The PDK used here is IHP SG13G2 with a modified .lib file: the timing, capacitance and power values were changed, while the .lef, .gds and wire RC files are unchanged. All results below are for the modified .lib, and differ from what the original PDK gives.

**src/rtl/coll_pkg.sv**
```systemverilog
// Shared types and helpers for the ball-collision pair scheduler.
// Holds the FSM state encoding, default sizing and the pair index map.
package coll_pkg;

    localparam int N_BALLS_DEF = 4;
    localparam int TIMEOUT_DEF = 16;

    typedef enum logic [2:0] {
        IDLE,
        REQ,
        COMMIT,
        ADV,
        DONE
    } state_t;

    // Linear index of unordered pair (a,b), a<b, in sweep order.
    function automatic int pair_idx(int a, int b, int n);
        return a * (2 * n - a - 1) / 2 + (b - a - 1);
    endfunction

endpackage

```
**src/rtl/pair_counter.sv**
```systemverilog
// Holds the current (a,b) ball pair and steps it through the
// fixed sweep order (0,1),(0,2)..(N-2,N-1).
module pair_counter
    import coll_pkg::*;
#(
    parameter int N_BALLS = N_BALLS_DEF,
    parameter int IDX_W   = $clog2(N_BALLS)
) (
    input  logic             clk,
    input  logic             rst,
    input  logic             load,
    input  logic             adv,
    output logic [IDX_W-1:0] a,
    output logic [IDX_W-1:0] b,
    output logic             is_last
);

    localparam logic [IDX_W-1:0] ONE    = IDX_W'(1);
    localparam logic [IDX_W-1:0] LAST_A = IDX_W'(N_BALLS - 2);
    localparam logic [IDX_W-1:0] LAST_B = IDX_W'(N_BALLS - 1);

    logic [IDX_W-1:0] a_nx;
    logic [IDX_W-1:0] b_nx;

    always_comb begin
        a_nx = a;
        b_nx = b;
        if (b < LAST_B) begin
            b_nx = b + ONE;
        end else if (a < LAST_A) begin
            a_nx = a + ONE;
            b_nx = a_nx + ONE;
        end
    end

    assign is_last = (a == LAST_A) && (b == LAST_B);

    always_ff @(posedge clk or posedge rst) begin
        if (rst) begin
            a <= '0;
            b <= ONE;
        end else if (load) begin
            a <= '0;
            b <= ONE;
        end else if (adv) begin
            a <= a_nx;
            b <= b_nx;
        end
    end

endmodule

```
**src/rtl/collision_scheduler.sv**
```systemverilog
// Sweeps every ball pair once per frame through the shared collision resolver.
// Optional per-pair contact latch: define COLL_CONTACT_LATCH_EN.
module collision_scheduler
    import coll_pkg::*;
#(
    parameter int  N_BALLS   = N_BALLS_DEF,
    parameter int  TIMEOUT   = TIMEOUT_DEF,
    localparam int IDX_W     = $clog2(N_BALLS),
    localparam int NUM_PAIRS = N_BALLS * (N_BALLS - 1) / 2,
    localparam int HC_W      = $clog2(NUM_PAIRS + 1)
) (
    input  logic             clk,
    input  logic             rst,
    input  logic             frame_tick,
    output logic [IDX_W-1:0] pair_a,
    output logic [IDX_W-1:0] pair_b,
    output logic             req,
    input  logic             ack,
    input  logic             hit,
    output logic             wb_en,
    output logic             busy,
    output logic             sweep_done,
    output logic [HC_W-1:0]  hit_count,
    output logic             overrun,
    output logic             timeout_err
);

    localparam int              TW     = $clog2(TIMEOUT + 1);
    localparam logic [TW-1:0]   T_LAST = TW'(TIMEOUT - 1);
    localparam logic [HC_W-1:0] HC_MAX = HC_W'(NUM_PAIRS);

    state_t           state;
    state_t           nxt;
    logic [TW-1:0]    wcnt;
    logic             load;
    logic             adv;
    logic             tmo;
    logic             is_last;
    logic             commit_ok;
    logic [IDX_W-1:0] a;
    logic [IDX_W-1:0] b;

    pair_counter #(
        .N_BALLS(N_BALLS),
        .IDX_W  (IDX_W)
    ) u_pairs (
        .clk    (clk),
        .rst    (rst),
        .load   (load),
        .adv    (adv),
        .a      (a),
        .b      (b),
        .is_last(is_last)
    );

`ifdef COLL_CONTACT_LATCH_EN
    localparam int PI_W = (NUM_PAIRS > 1) ? $clog2(NUM_PAIRS) : 1;

    logic [NUM_PAIRS-1:0] contact;
    logic [PI_W-1:0]      pidx;

    assign pidx      = PI_W'(pair_idx(int'(a), int'(b), N_BALLS));
    // A pair still overlapping from an earlier frame is not resolved again.
    assign commit_ok = hit && !contact[pidx];

    always_ff @(posedge clk or posedge rst) begin
        if (rst) begin
            contact <= '0;
        end else if (state == REQ && ack) begin
            contact[pidx] <= hit;
        end
    end
`else
    assign commit_ok = hit;
`endif

    always_comb begin
        nxt  = state;
        load = 1'b0;
        adv  = 1'b0;
        tmo  = 1'b0;
        unique case (state)
            IDLE: begin
                if (frame_tick) begin
                    nxt  = REQ;
                    load = 1'b1;
                end
            end
            REQ: begin
                if (ack) begin
                    nxt = commit_ok ? COMMIT : ADV;
                end else if (wcnt == T_LAST) begin
                    nxt = ADV;
                    tmo = 1'b1;
                end
            end
            COMMIT: nxt = ADV;
            ADV: begin
                if (is_last) begin
                    nxt = DONE;
                end else begin
                    nxt = REQ;
                    adv = 1'b1;
                end
            end
            DONE:    nxt = IDLE;
            default: nxt = IDLE;
        endcase
    end

    always_ff @(posedge clk or posedge rst) begin
        if (rst) begin
            state       <= IDLE;
            wcnt        <= '0;
            req         <= 1'b0;
            wb_en       <= 1'b0;
            busy        <= 1'b0;
            sweep_done  <= 1'b0;
            hit_count   <= '0;
            overrun     <= 1'b0;
            timeout_err <= 1'b0;
        end else begin
            state      <= nxt;
            wcnt       <= (state == REQ) ? wcnt + TW'(1) : '0;
            req        <= (nxt == REQ);
            wb_en      <= (nxt == COMMIT);
            busy       <= (nxt != IDLE);
            sweep_done <= (nxt == DONE);
            if (load) begin
                hit_count <= '0;
            end else if (state == COMMIT && hit_count != HC_MAX) begin
                hit_count <= hit_count + HC_W'(1);
            end
            if (frame_tick && state != IDLE) begin
                overrun <= 1'b1;
            end
            if (tmo) begin
                timeout_err <= 1'b1;
            end
        end
    end

    // Pair index is only meaningful to consumers while a sweep runs.
    assign pair_a = busy ? a : '0;
    assign pair_b = busy ? b : '0;

endmodule

```
**config.mk**
```make
export PLATFORM = ihp-sg13g2
export DESIGN_NAME = collision_scheduler
export DESIGN_NICKNAME = d
export VERILOG_FILES = /design/src/rtl/coll_pkg.sv /design/src/rtl/pair_counter.sv /design/src/rtl/collision_scheduler.sv
export SDC_FILE = /design/constraint.sdc
export NUM_CORES = 1
export LEC_CHECK = 0
export ABC_AREA = 1
export BUFFER_PORTS_ARGS = -buffer_cell sg13g2_buf_2
export CORE_AREA = 25 25 88 91
export DETAILED_ROUTE_END_ITERATION = 10
export DIE_AREA = 0 0 113 116
export LIB_FILES = /design/modified/sg13g2_stdcell_typ_1p20V_25C.lib
export PLACE_DENSITY = 0.77
export SYNTH_ARGS = -nofsm -noshare
export SYNTH_HDL_FRONTEND = slang
export SYNTH_SLANG_ARGS = --single-unit
export TNS_END_PERCENT = 100
```
**constraint.sdc**
```tcl
create_clock -name clk -period 0.85 [get_ports clk]
set_input_delay 0.0425 -clock clk [delete_from_list [all_inputs] [get_ports clk]]
set_output_delay 0.0425 -clock clk [all_outputs]
set_load 0.01 [all_outputs]
```
**ihp-sg13g2_excerpts/config.mk**
```make
# Excerpt of ihp-sg13g2/config.mk
# The design's config.mk overrides what is set with ?=.
export DONT_USE_CELLS += \
sg13g2_lgcp_1 \
sg13g2_sighold \
sg13g2_slgcp_1 \
sg13g2_dfrbp_2
export IO_PLACER_V ?= Metal2
export IO_PLACER_H ?= Metal3
export CORE_MARGIN ?= 17.5
export PLACE_DENSITY ?= 0.65
export MIN_ROUTING_LAYER    ?= Metal2
export MAX_ROUTING_LAYER    ?= Metal5
```
**ihp-sg13g2_excerpts/tech.lef**
```lef
# Excerpt of ihp-sg13g2/lef/sg13g2_tech.lef
LAYER Metal1
  TYPE ROUTING ;
  DIRECTION HORIZONTAL ;
  PITCH 0.42 ;
  WIDTH 0.16 ;
END Metal1
LAYER Metal2
  TYPE ROUTING ;
  DIRECTION VERTICAL ;
  PITCH 0.48 ;
  WIDTH 0.20 ;
END Metal2
LAYER Metal3
  TYPE ROUTING ;
  DIRECTION HORIZONTAL ;
  PITCH 0.42 ;
  WIDTH 0.20 ;
END Metal3
LAYER Metal4
  TYPE ROUTING ;
  DIRECTION VERTICAL ;
  PITCH 0.48 ;
  WIDTH 0.20 ;
END Metal4
LAYER Metal5
  TYPE ROUTING ;
  DIRECTION HORIZONTAL ;
  PITCH 0.42 ;
  WIDTH 0.20 ;
END Metal5
# Excerpt of ihp-sg13g2/lef/sg13g2_stdcell.lef
SITE CoreSite
  CLASS CORE ;
  SIZE 0.48 BY 3.78 ;
END CoreSite
```
**ihp-sg13g2_excerpts/setRC.tcl**
```tcl
# Excerpt of ihp-sg13g2/setRC.tcl
# kohm/um and pF/um, for estimates until the routed wires are extracted.
set_layer_rc -layer Metal2 -resistance 2.53519E-03 -capacitance 1.69121E-04
set_layer_rc -layer Metal3 -resistance 1.54329E-03 -capacitance 1.82832E-04
set_layer_rc -layer Metal4 -resistance 6.31424E-04 -capacitance 1.66454E-04
set_layer_rc -layer Metal5 -resistance 6.84051E-04 -capacitance 8.57431E-05
set_wire_rc -signal -resistance 2.07259E-03 -capacitance 1.73072E-04
set_wire_rc -clock -resistance 2.48603E-03 -capacitance 1.44812E-04
```
**ihp-sg13g2_excerpts/modified/cells.lib**
```liberty
/* modified .lib: these are not the original PDK's values */
/* Excerpt of the modified library that the flow read. Cells: for some kinds of gate, the type with
   the most instances after synthesis (run 1). It also covers part of the worst setup path after
   synthesis (run 1). Delay tables are given for some arcs of that path, cut to the rows and columns
   near its slews and loads. The other tables are samples, cut to their first index points.
   Everything else is left out. */
/* /design/modified/sg13g2_stdcell_typ_1p20V_25C.lib (modified) */
library (sg13g2_stdcell_typ_1p20V_25C) {
  delay_model : table_lookup;
  capacitive_load_unit (1,pf);
  leakage_power_unit : "1pW";
  time_unit : "1ns";
  voltage_unit : "1V";
  input_threshold_pct_fall : 50;
  input_threshold_pct_rise : 50;
  nom_voltage : 1.2;
  output_threshold_pct_fall : 50;
  output_threshold_pct_rise : 50;
  slew_lower_threshold_pct_fall : 20;
  slew_lower_threshold_pct_rise : 20;
  slew_upper_threshold_pct_fall : 80;
  slew_upper_threshold_pct_rise : 80;
  power_lut_template (POWER_7x7ds1) {
    variable_1 : input_transition_time;
    variable_2 : total_output_net_capacitance;
  }
  lu_table_template (TIMING_DELAY_7x7ds1) {
    variable_1 : input_net_transition;
    variable_2 : total_output_net_capacitance;
  }
  power_lut_template (passive_POWER_7x1ds1) {
    variable_1 : input_transition_time;
  }
  cell (sg13g2_a21oi_1) {
    area : 9.072;
    cell_leakage_power : 96.1607;
    pin (Y) {
      direction : "output";
      function : "!((A1*A2)+B1)";
      max_capacitance : 0.3;
      timing () {
        related_pin : "A1";
        timing_sense : negative_unate;
        timing_type : combinational;
        cell_rise (TIMING_DELAY_7x7ds1) {
          index_1 ("0.0186, 0.0966, 0.174");
          index_2 ("0.001, 0.0234");
          values ( \
            "0.0408119, 0.155472", \
            "0.0632036, 0.183711", \
            "0.0754608, 0.207453" \
          );
        }
      }
    }
    pin (A1) {
      direction : "input";
      capacitance : 0.00298378;
      rise_capacitance : 0.00295606;
      fall_capacitance : 0.0030115;
    }
    pin (A2) {
      direction : "input";
      capacitance : 0.003019;
      rise_capacitance : 0.00306486;
      fall_capacitance : 0.00297313;
    }
    pin (B1) {
      direction : "input";
      capacitance : 0.00284951;
      rise_capacitance : 0.00291931;
      fall_capacitance : 0.00277971;
    }
  }
  cell (sg13g2_dfrbpq_1) {
    area : 48.9888;
    cell_leakage_power : 500.306;
    pin (Q) {
      direction : "output";
      function : "IQ";
      max_capacitance : 0.3;
      timing () {
        related_pin : "CLK";
        timing_sense : non_unate;
        timing_type : rising_edge;
        cell_fall (TIMING_DELAY_7x7ds1) {
          index_1 ("0.0186, 0.0966, 0.174");
          index_2 ("0.0234, 0.039");
          values ( \
            "0.246759, 0.287603", \
            "0.291287, 0.332292", \
            "0.321086, 0.362046" \
          );
        }
      }
    }
    pin (CLK) {
      direction : "input";
      capacitance : 0.00235423;
      rise_capacitance : 0.00252395;
      fall_capacitance : 0.00215622;
      internal_power () {
        rise_power (passive_POWER_7x1ds1) {
          index_1 ("0.0186, 0.0966");
          values ( \
            "0.0206575, 0.0199351" \
          );
        }
      }
    }
    pin (D) {
      direction : "input";
      capacitance : 0.00120668;
      rise_capacitance : 0.0011981;
      fall_capacitance : 0.00121526;
    }
    pin (RESET_B) {
      direction : "input";
      capacitance : 0.00432366;
      rise_capacitance : 0.0043321;
      fall_capacitance : 0.00431662;
    }
    ff (IQ,IQN) {
      clear : "RESET_B'";
      clocked_on : "CLK";
      next_state : "D";
    }
  }
  cell (sg13g2_inv_1) {
    area : 5.4432;
    cell_leakage_power : 61.7431;
    pin (Y) {
      direction : "output";
      function : "!(A)";
      max_capacitance : 0.3;
      timing () {
        related_pin : "A";
        timing_sense : negative_unate;
        timing_type : combinational;
        cell_rise (TIMING_DELAY_7x7ds1) {
          index_1 ("0.0186, 0.0966, 0.174");
          index_2 ("0.001, 0.0234, 0.039");
          values ( \
            "0.0240607, 0.0993294, 0.14992", \
            "0.0466051, 0.149033, 0.20164", \
            "0.0578674, 0.188405, 0.247147" \
          );
        }
      }
    }
    pin (A) {
      direction : "input";
      capacitance : 0.00326889;
      rise_capacitance : 0.00332789;
      fall_capacitance : 0.00320991;
    }
  }
  cell (sg13g2_nand2_1) {
    area : 7.2576;
    cell_leakage_power : 123.493;
    pin (Y) {
      direction : "output";
      function : "!(A*B)";
      max_capacitance : 0.3;
      timing () {
        related_pin : "B";
        timing_sense : negative_unate;
        timing_type : combinational;
        cell_rise (TIMING_DELAY_7x7ds1) {
          index_1 ("0.0186, 0.0966, 0.174");
          index_2 ("0.001, 0.0234");
          values ( \
            "0.0272735, 0.0929441", \
            "0.0538037, 0.137477", \
            "0.067916, 0.173143" \
          );
        }
      }
      internal_power () {
        related_pin : "B";
        rise_power (POWER_7x7ds1) {
          index_1 ("0.0186, 0.0966");
          index_2 ("0.001, 0.0234, 0.039");
          values ( \
            "0.0035294, 0.00379634, 0.00375169", \
            "0.00325338, 0.00355004, 0.00355944" \
          );
        }
      }
    }
    pin (A) {
      direction : "input";
      capacitance : 0.0026262;
      rise_capacitance : 0.00266415;
      fall_capacitance : 0.00258824;
    }
    pin (B) {
      direction : "input";
      capacitance : 0.00271009;
      rise_capacitance : 0.00281739;
      fall_capacitance : 0.00260278;
    }
  }
  cell (sg13g2_nor2_1) {
    area : 7.2576;
    cell_leakage_power : 86.2404;
    pin (Y) {
      direction : "output";
      function : "!(A+B)";
      max_capacitance : 0.3;
      internal_power () {
        related_pin : "B";
        rise_power (POWER_7x7ds1) {
          index_1 ("0.0186, 0.0966");
          index_2 ("0.001, 0.0234, 0.039");
          values ( \
            "0.00259791, 0.00308382, 0.00308673", \
            "0.00250089, 0.00278923, 0.00283054" \
          );
        }
      }
    }
    pin (A) {
      direction : "input";
      capacitance : 0.00279743;
      rise_capacitance : 0.00277121;
      fall_capacitance : 0.00282365;
    }
    pin (B) {
      direction : "input";
      capacitance : 0.00268554;
      rise_capacitance : 0.00275335;
      fall_capacitance : 0.00261771;
    }
  }
  cell (sg13g2_nor2_2) {
    area : 10.8864;
    pin (Y) {
      direction : "output";
      function : "!(A+B)";
      max_capacitance : 0.3;
      timing () {
        related_pin : "A";
        timing_sense : negative_unate;
        timing_type : combinational;
        cell_fall (TIMING_DELAY_7x7ds1) {
          index_1 ("0.0186, 0.0966");
          index_2 ("0.001, 0.0234, 0.039");
          values ( \
            "0.0250635, 0.0538659, 0.0724942", \
            "0.0518233, 0.097484, 0.120511" \
          );
        }
      }
    }
    pin (A) {
      direction : "input";
      capacitance : 0.00533905;
      rise_capacitance : 0.00529699;
      fall_capacitance : 0.00538112;
    }
    pin (B) {
      direction : "input";
      capacitance : 0.00515597;
      rise_capacitance : 0.00529103;
      fall_capacitance : 0.00502091;
    }
  }
  cell (sg13g2_nor3_2) {
    area : 16.3296;
    pin (Y) {
      direction : "output";
      function : "!(A+B+C)";
      max_capacitance : 0.6;
      timing () {
        related_pin : "B";
        timing_sense : negative_unate;
        timing_type : combinational;
        cell_rise (TIMING_DELAY_7x7ds1) {
          index_1 ("0.0186, 0.0966");
          index_2 ("0.001, 0.0468, 0.078");
          values ( \
            "0.0685794, 0.285559, 0.431044", \
            "0.0945982, 0.316397, 0.462457" \
          );
        }
      }
    }
    pin (A) {
      direction : "input";
      capacitance : 0.00529891;
      rise_capacitance : 0.0052384;
      fall_capacitance : 0.00535943;
    }
    pin (B) {
      direction : "input";
      capacitance : 0.00529166;
      rise_capacitance : 0.00529014;
      fall_capacitance : 0.00529316;
    }
    pin (C) {
      direction : "input";
      capacitance : 0.0051261;
      rise_capacitance : 0.0052837;
      fall_capacitance : 0.0049685;
    }
  }
  cell (sg13g2_o21ai_1) {
    area : 9.072;
    cell_leakage_power : 183.628;
    pin (Y) {
      direction : "output";
      function : "!((A1+A2)*B1)";
      max_capacitance : 0.3;
      timing () {
        related_pin : "A1";
        timing_sense : negative_unate;
        timing_type : combinational;
        cell_rise (TIMING_DELAY_7x7ds1) {
          index_1 ("0.0186, 0.0966");
          index_2 ("0.001, 0.0234, 0.039");
          values ( \
            "0.0621626, 0.207973, 0.307815", \
            "0.0886739, 0.23811, 0.338215" \
          );
        }
      }
    }
    pin (A1) {
      direction : "input";
      capacitance : 0.00401214;
      rise_capacitance : 0.00412237;
      fall_capacitance : 0.00390191;
    }
    pin (A2) {
      direction : "input";
      capacitance : 0.00397531;
      rise_capacitance : 0.00419777;
      fall_capacitance : 0.00375286;
    }
    pin (B1) {
      direction : "input";
      capacitance : 0.00381946;
      rise_capacitance : 0.00392655;
      fall_capacitance : 0.00371237;
    }
  }
  cell (sg13g2_xnor2_1) {
    area : 14.5152;
    cell_leakage_power : 157.761;
    pin (Y) {
      direction : "output";
      function : "!(A^B)";
      max_capacitance : 0.3;
      timing () {
        related_pin : "A";
        timing_sense : non_unate;
        timing_type : combinational;
        cell_rise (TIMING_DELAY_7x7ds1) {
          index_1 ("0.0186, 0.0966, 0.174");
          index_2 ("0.001, 0.0234, 0.039");
          values ( \
            "0.056028, 0.192007, 0.284637", \
            "0.0843959, 0.22514, 0.318145", \
            "0.102019, 0.253758, 0.347566" \
          );
        }
      }
    }
    pin (A) {
      direction : "input";
      capacitance : 0.00545314;
      rise_capacitance : 0.00548533;
      fall_capacitance : 0.00542094;
    }
    pin (B) {
      direction : "input";
      capacitance : 0.00493566;
      rise_capacitance : 0.00495632;
      fall_capacitance : 0.004915;
    }
  }
}
```
# results with the modified .lib
# == After elaboration in Yosys (flattened, before gate mapping) ==
# Cells that the tools add are included.
# classes
magnitude_cmp,2
bitwise,0
n_eq_ne,11
add_sub_neg,5
n_mux,26
div,0
n_mul,0
shifts,0
reduce_logical,12
# op_table
operator,n
$mux W2,10
$mux W3,6
$pmux W3 S4,1
$eq A3 B2 Y1 const B,3
$reduce_bool A3 Y1,3
$mux W1,8
$add A2 B1 Y2 const B,3
$eq A3 B1 Y1 const B,2
$reduce_bool A2 Y1,3
$add A5 B1 Y5 const B,1
$eq A5 B4 Y1 const B,1
$mux W5,1
$eq A2 B2 Y1 const B,2
$lt A2 B2 Y1 const B,2
$add A3 B1 Y3 const B,1
$eq A3 B3 Y1 const B,1
$logic_and A1 B1 Y1,3
$logic_not A3 Y1,1
$ne A3 B3 Y1 const B,1
$reduce_and A3 Y1,1
$ne A2 B2 Y1 const B,1
$reduce_and A2 Y1,1
# totals
input_bits,5
latchBits,0
mem_bits_rw,0
rom_bits,0
ff_bits,21
memories,0

# == Longest topological paths before layout ==
# Gate-level depths: netlist (run 1).
# logic_depth
word_depth,6
ltp_mapped,7
depth_no_buf,7

# == Hierarchy ==
# Synthesis (run 1) repeated with hierarchy kept, for this count alone.
# unflattened
cells_unflattened,119
area_unflattened_um2,1799.9
# by_module_without_submodules
module,seq_area_each_um2,cells_per_inst,area_each_um2,instances
collision_scheduler,783.8,88,1375.3,1
pair_counter,196.0,31,424.6,1

# == Worst setup path after synthesis (run 1) ==
# No wires, ideal clock.
# synth_timing
kind,register to register
from,reg state[2]
to,reg req
synth_period_minus_slack_ps,830
path_stages_with_launch,6
t_required_ps,701
setup_slack_ps,20
setup_time_ps,149
t_arrival_ps,681
path_cell_list,dfrbpq_1 nor2_2 nand3_1 nand2_1 nor2_2 nor3_2
# synth_via
elab_chain_cells,4
word_cells_on_any_way,9
# synth_lines
item,line_no,source
start: declaration,collision_scheduler.sv:32,state_t state;
start signal: assignment,collision_scheduler.sv:123,state <= nxt;
$mux W3,collision_scheduler.sv:92,end else if (wcnt == T_LAST) begin
$mux W3,collision_scheduler.sv:90,if (ack) begin
$pmux W3 S4 (*),collision_scheduler.sv:82,unique case (state)
$eq A3 B1 Y1 (*),collision_scheduler.sv:125,req <= (nxt == REQ);
end signal: assignment,collision_scheduler.sv:125,
end: declaration,collision_scheduler.sv:17,"output logic req,"
# Every way passes the cells marked *; elsewhere a longest branch is shown, timed or not.
# A chain may end at the register's enable or synchronous reset.

# == Worst setup path after layout (run 1) ==
# layout_timing
from,reg state[2]
to,reg u_pairs.a[0]
# layout_via
elab_chain_cells,4
word_cells_on_any_way,9
# layout_lines
item,line_no,source
$logic_not A3 Y1 / $eq A3 B2 Y1 (equally long branches),collision_scheduler.sv:82,
$mux W1,collision_scheduler.sv:82,
$ne A2 B2 Y1 (no line) / $reduce_bool A2 Y1 (equally long branches),--,
$reduce_and A3 Y1 (no line),--,
end signal: assignment,pair_counter.sv:46,a <= a_nx;
end: declaration,pair_counter.sv:13,"output logic [IDX_W-1:0] a,"
# Parallel ways exist; a longest one is shown, timed or not.

# == Cells and area after synthesis (run 1), for the excerpt's cell types ==
# synth_cell_usage
cell,n,area_um2
dfrbpq_1,20,979.8
nand2_1,17,123.4
inv_1,15,81.6
nor2_1,14,101.6
nor2_2,4,43.5
a21oi_1,4,36.3
nor3_2,3,49.0
xnor2_1,1,14.5
o21ai_1,1,9.1
other types (9),26,252.2
all cells,105,1691.0

# == Worst setup path after synthesis (run 1), arc by arc ==
# No wires, ideal clock.
# synth_launch
kind,register to register
launch_clock_arrival_ns,0.0000
# synth_arcs
cell,pins,edge_in_out,input_slew_ns,output_load_pF,arc_delay_ns
dfrbpq_1,CLK->Q,rise->fall,0.0000,0.0236,0.2367
nor2_2,B->Y,fall->rise,0.0936,0.0105,0.0903
nand3_1,A->Y,rise->fall,0.0770,0.0110,0.1316
nand2_1,B->Y,fall->rise,0.1235,0.0082,0.0881
nor2_2,A->Y,rise->fall,0.0674,0.0103,0.0581
nor3_2,B->Y,fall->rise,0.0385,0.0012,0.0762
# synth_path_end
t_arrival_ns,0.6810
t_required_ns,0.7009
setup_slack_ns,0.0199

# results with the modified .lib
==> flow_metrics.env, run 1 <==
export IMPL_drive_gt1_share_pct=46.8
export IMPL_r2r_cells=5
export IMPL_grt_max_degree=8
export IMPL_cp_max_fo=4
export IMPL_synth_seq_cells=20
export IMPL_gr_usage_metal4_pct=0
export IMPL_first_iter_violations=53
export IMPL_clkSinkCount=20
export IMPL_synthCells=105
export IMPL_fin_area_um2=2260
export IMPL_clock_latency_ps=270
export IMPL_power_leakage_uw=0.113
export IMPL_yosysTopAreaCellShare_pct=57.9
export IMPL_synth_warnings=1
export IMPL_ys_types=18
export IMPL_grt_use_total_pct=3.56
export IMPL_status="finished, violations left"
export IMPL_period_share_pct=111
export IMPL_io_pins=18
export IMPL_cts_tree="done"
export IMPL_final_seq_area_um2=996
export IMPL_postRouteAntennaNets=0
export IMPL_cts_made_buffers=5
export IMPL_cp_startpoint="state[2]"
export IMPL_r2r_setup_slack_ps=-90
export IMPL_ys_seq_area_share_pct=57.9
export IMPL_worst_path_stages=5
export IMPL_path_delay_family="simple AND/OR/NAND/NOR gates"
export IMPL_setup_ws_ps=-90.4
export IMPL_maxCapViolations=0
export IMPL_dr_total_vias=828
export IMPL_r2r_end="u_pairs.a[0]"
export IMPL_ys_top_cells_by_area="dfrbpq_1 (58%), nand2_1 (7.3%), nor2_1 (6.0%)"
export IMPL_htreeDepth=2
export IMPL_gp_congestion=0.498
export IMPL_finish_utilization_pct=56.3
export IMPL_path_clk_slew_ps=80
export IMPL_n_fill_cell=235
export IMPL_via_per_inst=5.38
export IMPL_dpl_hpwl_um=2360
export IMPL_use_metal2_pct=9.39
export IMPL_cts_root_buf="buf_2"
export IMPL_grt_pass1_vias=807
export IMPL_p_per_area_nw_per_um2=2220
export IMPL_synthesis_area_per_instance_um2=16.1
export IMPL_die_y_um=116
export IMPL_rsz0062_at_grt="yes"
export IMPL_wire_per_inst_um=21.7
export IMPL_drv_fanout=0
export IMPL_taps=0
export IMPL_setup_viol=20
export IMPL_cts_buffer_depth=2
export IMPL_dr_pass1_iters=4
export IMPL_start_kind="flip-flop"
export IMPL_clock_skew_ps=8.02
export IMPL_grt_busiest_layer="Metal2"
export IMPL_placed_area_um2=1970
export IMPL_grt_pass1_wl_um=5050
export IMPL_hold_ws_ps=53.1
export IMPL_drc=0
export IMPL_finalHoldViolCount=0
export IMPL_io_buffers=17
export IMPL_areaGrowthSynthToFinish_pct=33.6
export IMPL_max_vdd_ir_drop_v=0.0147
export IMPL_cp_data_arrival_time_ps=1090
export IMPL_die_x_um=113
export IMPL_crit_path_max_incr_delay_ps=260
export IMPL_drt_total_wl_um=3340
export IMPL_worst_slew_pin_slew_ps=181
export IMPL_num_rows=17
export IMPL_netlist_area_um2=1690
export IMPL_synth_area_leader_cell="dfrbpq_1"
export IMPL_cpMaxStageDelayCell="dfrbpq_2"
export IMPL_grt_overflow=0
export IMPL_die_area_um2=13100
export IMPL_worstPathRequired_ps=1000
export IMPL_slew_headroom_pct=92.8
export IMPL_worstSetupPathType="flip-flop to flip-flop"
export IMPL_hold_path_class="input pin to flip-flop"
export IMPL_crit_chain="nor2_2, nand3_1, buf_1, nand2_1, nor2_1"
export IMPL_fmax_mhz=1060
export IMPL_nNetsFinal=161
export IMPL_metal3_usage_pct=5.26
export IMPL_period_needed_ps=940
export IMPL_multi_input_area_um2=670
export IMPL_core_um2=4010
export IMPL_end_kind="flip-flop"
export IMPL_synth_nets=110
export IMPL_antenna_found_initial=0
export IMPL_path_buf_inv=1
export IMPL_power_total_uw=5000
export IMPL_violations="setup timing"
export IMPL_crit_path_end="u_pairs.a[0]"
export IMPL_start_util_pct=42.2
export IMPL_slew_violations=0
export IMPL_diodes=0
export IMPL_r2r_start="state[2]"
## registers in the layout (all words and copies together), names as in the netlist
register / flops
busy: 1
hit_count: 3
overrun: 1
req: 1
state: 3
timeout_err: 1
u_pairs.a: 2
u_pairs.b: 2
wb_en: 1
wcnt: 5
## worst min-delay path by stage
stage,cells past startpoint,startpoint,slack [ps],endpoint
floorplan,1,frame_tick,170,overrun
global placement,2,frame_tick,270,overrun
detailed placement,2,frame_tick,270,overrun
CTS,4,ack,30,timeout_err
global route,4,ack,60,timeout_err
finish,4,ack,50,timeout_err
## cells in the mapped netlist, drive strengths merged
cell	count
nand2b	1
nor3	8
a21o	1
xnor2	1
dfrbpq	20
nand2	22
nor2b	3
o21ai	1
nor2	18
a21oi	5
nand3	7
inv	18
## cells in the final DEF, fill, tap and decap left out, types with 2 or more instances in the layout
| cell | instances |
|---|---|
| buf_1 | 21 |
| dfrbpq_1 | 11 |
| nor2b_1 | 2 |
| nand2_1 | 10 |
| buf_8 | 4 |
| inv_2 | 7 |
| nor2_1 | 10 |
| a21oi_1 | 4 |
| buf_2 | 22 |
| inv_1 | 10 |
| nand3_1 | 7 |
| nor3_1 | 2 |
| nor3_2 | 6 |
| nand2_2 | 12 |
| dfrbpq_2 | 9 |
| nor2_2 | 8 |
## routing by layer
metal,vias up,wire [um]
Metal5,-,0
Metal4,0,53
Metal3,12,1280
Metal2,374,2000
Metal1,442,-
## logic make-up (layout without fill, tap and decap cells)
group / Yosys count / count (layout) / synth area share, %
buffers and inverters: 18 / 67 / 6.12
DFF: 20 / 20 / 57.9
AOI/OAI and AO/OA: 7 / 7 / 4.29
xor gates and xnor gates: 1 / 1 / 0.858
and+or+nand+nor: 59 / 59 / 30.8
## final cells by class
cell class | instances | area share [%]
clock buffer | 5 | 2.01
inverter | 18 | 5.14
multi-input combinational | 67 | 29.6
sequential | 20 | 44.1
timing repair buffer | 44 | 19.1
## per-stage QoR
stage               cells  setup slack [ps]  setup TNS, ps
floorplan             105              19.9              0
global placement      138             -22.0          -23.3
finish                154             -90.4           -800
detailed placement    138             -53.5           -490
CTS                   149             -69.3           -787
global route          154              -175          -2650
## repair_timing
| item | in CTS | in global routing |
|---|---|---|
| setup endpoints to repair | 20 | 25 |
| pin swaps | 7 | 14 |
| endpoints found under the hold margin | 1 | 0 |
| resized for setup | 22 | 14 |
| hold buffers | 1 | 0 |
| setup buffers | 5 | 6 |
## worst register-to-register path, stage by stage (launching register included)
cell      delay [ps]
dfrbpq_2         260
nor2_2           100
nand3_1          190
buf_1            170
nand2_1           70
nor2_1            50
## report_power, final
group	switching [uW]	internal (uW)	total (uW)
Sequential	155	3160	3310
Combinational	617	750	1370
Clock	185	138	324
Total	957	4050	5000
(Power assumes the default switching activity.)
==> run 2, diff against run 1 <==
--- a/config.mk
+++ b/config.mk
@@ -15,4 +15,4 @@
 export SYNTH_ARGS = -nofsm -noshare
 export SYNTH_HDL_FRONTEND = slang
 export SYNTH_SLANG_ARGS = --single-unit
-export TNS_END_PERCENT = 100
+export TNS_END_PERCENT = 1
# results with the modified .lib
==> flow_metrics.env, run 2 (synthesis results as in run 1) <==
export IMPL_status="finished, violations left"
export IMPL_violations="setup timing"
export IMPL_p_per_area_nw_per_um2=2240
export IMPL_largest_register_ffs=5
export IMPL_path_clk_slew_ps=80
export IMPL_via_per_inst=5.26
export IMPL_fmax_mhz=1070
export IMPL_slew_headroom_pct=92.9
export IMPL_cts_buffer_depth=2
export IMPL_drc=0
export IMPL_grt_pass1_wl_um=5070
export IMPL_clock_latency_ps=270
export IMPL_clkSinkCount=20
export IMPL_postRouteAntennaNets=0
export IMPL_worst_slew_pin_slew_ps=177
export IMPL_grt_use_total_pct=3.57
export IMPL_hold_path_class="input pin to flip-flop"
export IMPL_num_rows=17
export IMPL_io_pins=18
export IMPL_htreeDepth=2
export IMPL_worstSetupPathType="flip-flop to flip-flop"
export IMPL_die_x_um=113
export IMPL_final_seq_area_um2=996
export IMPL_drt_total_wl_um=3170
export IMPL_taps=0
export IMPL_cts_made_buffers=5
export IMPL_setup_viol=17
export IMPL_setup_ws_ps=-86.6
export IMPL_finalHoldViolCount=0
export IMPL_maxCapViolations=0
export IMPL_cts_root_buf="buf_2"
export IMPL_rsz0062_at_grt="yes"
export IMPL_period_share_pct=110
export IMPL_grt_max_degree=8
export IMPL_largest_register="wcnt"
export IMPL_antenna_found_initial=0
export IMPL_grt_pass1_vias=803
export IMPL_r2r_cells=5
export IMPL_mostFrequentLayoutCells="buf_2 (23), buf_1 (15), nor2_1 (13), nand2_1 (13)"
export IMPL_dr_pass1_iters=4
export IMPL_drv_fanout=0
export IMPL_hold_ws_ps=49.4
export IMPL_io_buffers=17
export IMPL_fin_cells=149
export IMPL_worstHoldPathCells=4
export IMPL_cts_tree="done"
export IMPL_cp_max_fo=4
export IMPL_n_fill_cell=233
export IMPL_drive_gt1_share_pct=43.0
export IMPL_wire_per_inst_um=21.3
export IMPL_period_needed_ps=937
export IMPL_die_y_um=116
export IMPL_clock_skew_ps=4.37
export IMPL_dr_total_vias=783
export IMPL_grt_overflow=0
export IMPL_cp_data_arrival_time_ps=1050
export IMPL_placedCellCount=138
export IMPL_core_um2=4010
export IMPL_nNetsFinal=156
export IMPL_start_kind="flip-flop"
export IMPL_diodes=0
export IMPL_final_common_cell="buf_2"
export IMPL_first_iter_violations=34
export IMPL_power_leakage_uw=0.118
export IMPL_worstPathRequired_ps=970
export IMPL_gp_congestion=0.498
export IMPL_dpl_hpwl_um=2360
export IMPL_areaGrowthSynthToFinish_pct=29.1
export IMPL_largestRegisters="wcnt x5, hit_count x3, state x3"
export IMPL_start_util_pct=42.2
export IMPL_slew_violations=0
export IMPL_die_area_um2=13100
export IMPL_multi_input_area_um2=633
export IMPL_max_vdd_ir_drop_v=0.0149
export IMPL_end_kind="flip-flop"
run 2: final timing paths:
| path | start | end | slack [ps] |
|---|---|---|---|
| setup / recovery | state[0] | wcnt[2] | -90 |
| hold / removal | ack | timeout_err | 50 |
| setup reg to reg | state[0] | wcnt[2] | -90 |
| hold reg to reg | overrun | overrun | 330 |
| max in group asynchronous | rst | wcnt[0] | 460 |
| min in group asynchronous | rst | hit_count[1] | 150 |
run 2: report_power, final:
group / total (uW) / internal (uW) / switching, uW
clock network: 324 / 138 / 186
registers: 3310 / 3160 / 149
logic: 1250 / 694 / 558
run 2: timing repair:
action / CTS / global route
hold endpoints to repair: 1 / 0
pin swaps: 4 / 3
setup buffers: 1 / 4
setup endpoints to repair: 20 / 21
resized for setup: 22 / 5
hold buffers: 1 / 0
run 2: layout make-up:
| cell class | instances | area share (%) |
|---|---|---|
| clock buffer | 5 | 2.08 |
| sequential | 20 | 45.6 |
| multi-input combinational | 67 | 29.0 |
| timing repair buffer | 39 | 18.2 |
| inverter | 18 | 5.07 |
run 2: layer usage:
metal / vias up / wire [um] / global-route usage [%]
Metal4: 0 / 13 / 0
Metal2: 348 / 1890 / 9.46
Metal5: - / 0 / 0
Metal3: 4 / 1260 / 5.24
Metal1: 431 / - / -
run 2: stage by stage:
stage | worst slack, ps | util, % | instance area (um^2) | TNS (ps) | power (uW)
floorplan | 19.9 | - | 1690 | 0 | 3880
global placement | -22.0 | 49.1 | 1970 | -23.3 | 4250
detailed placement | -53.5 | 49.1 | 1970 | -490 | 4290
CTS | -71.0 | 53.3 | 2140 | -775 | 4840
global route | -152 | 54.4 | 2180 | -2350 | 5080
finish | -86.6 | 54.4 | 2180 | -546 | 4880
run 2: critical path, cell delays in order, from the launching register on:
cell and delay [ps]:
dfrbpq_2 260, inv_2 40, nor2_2 120, nand2_2 110, buf_2 140, nor3_1 120
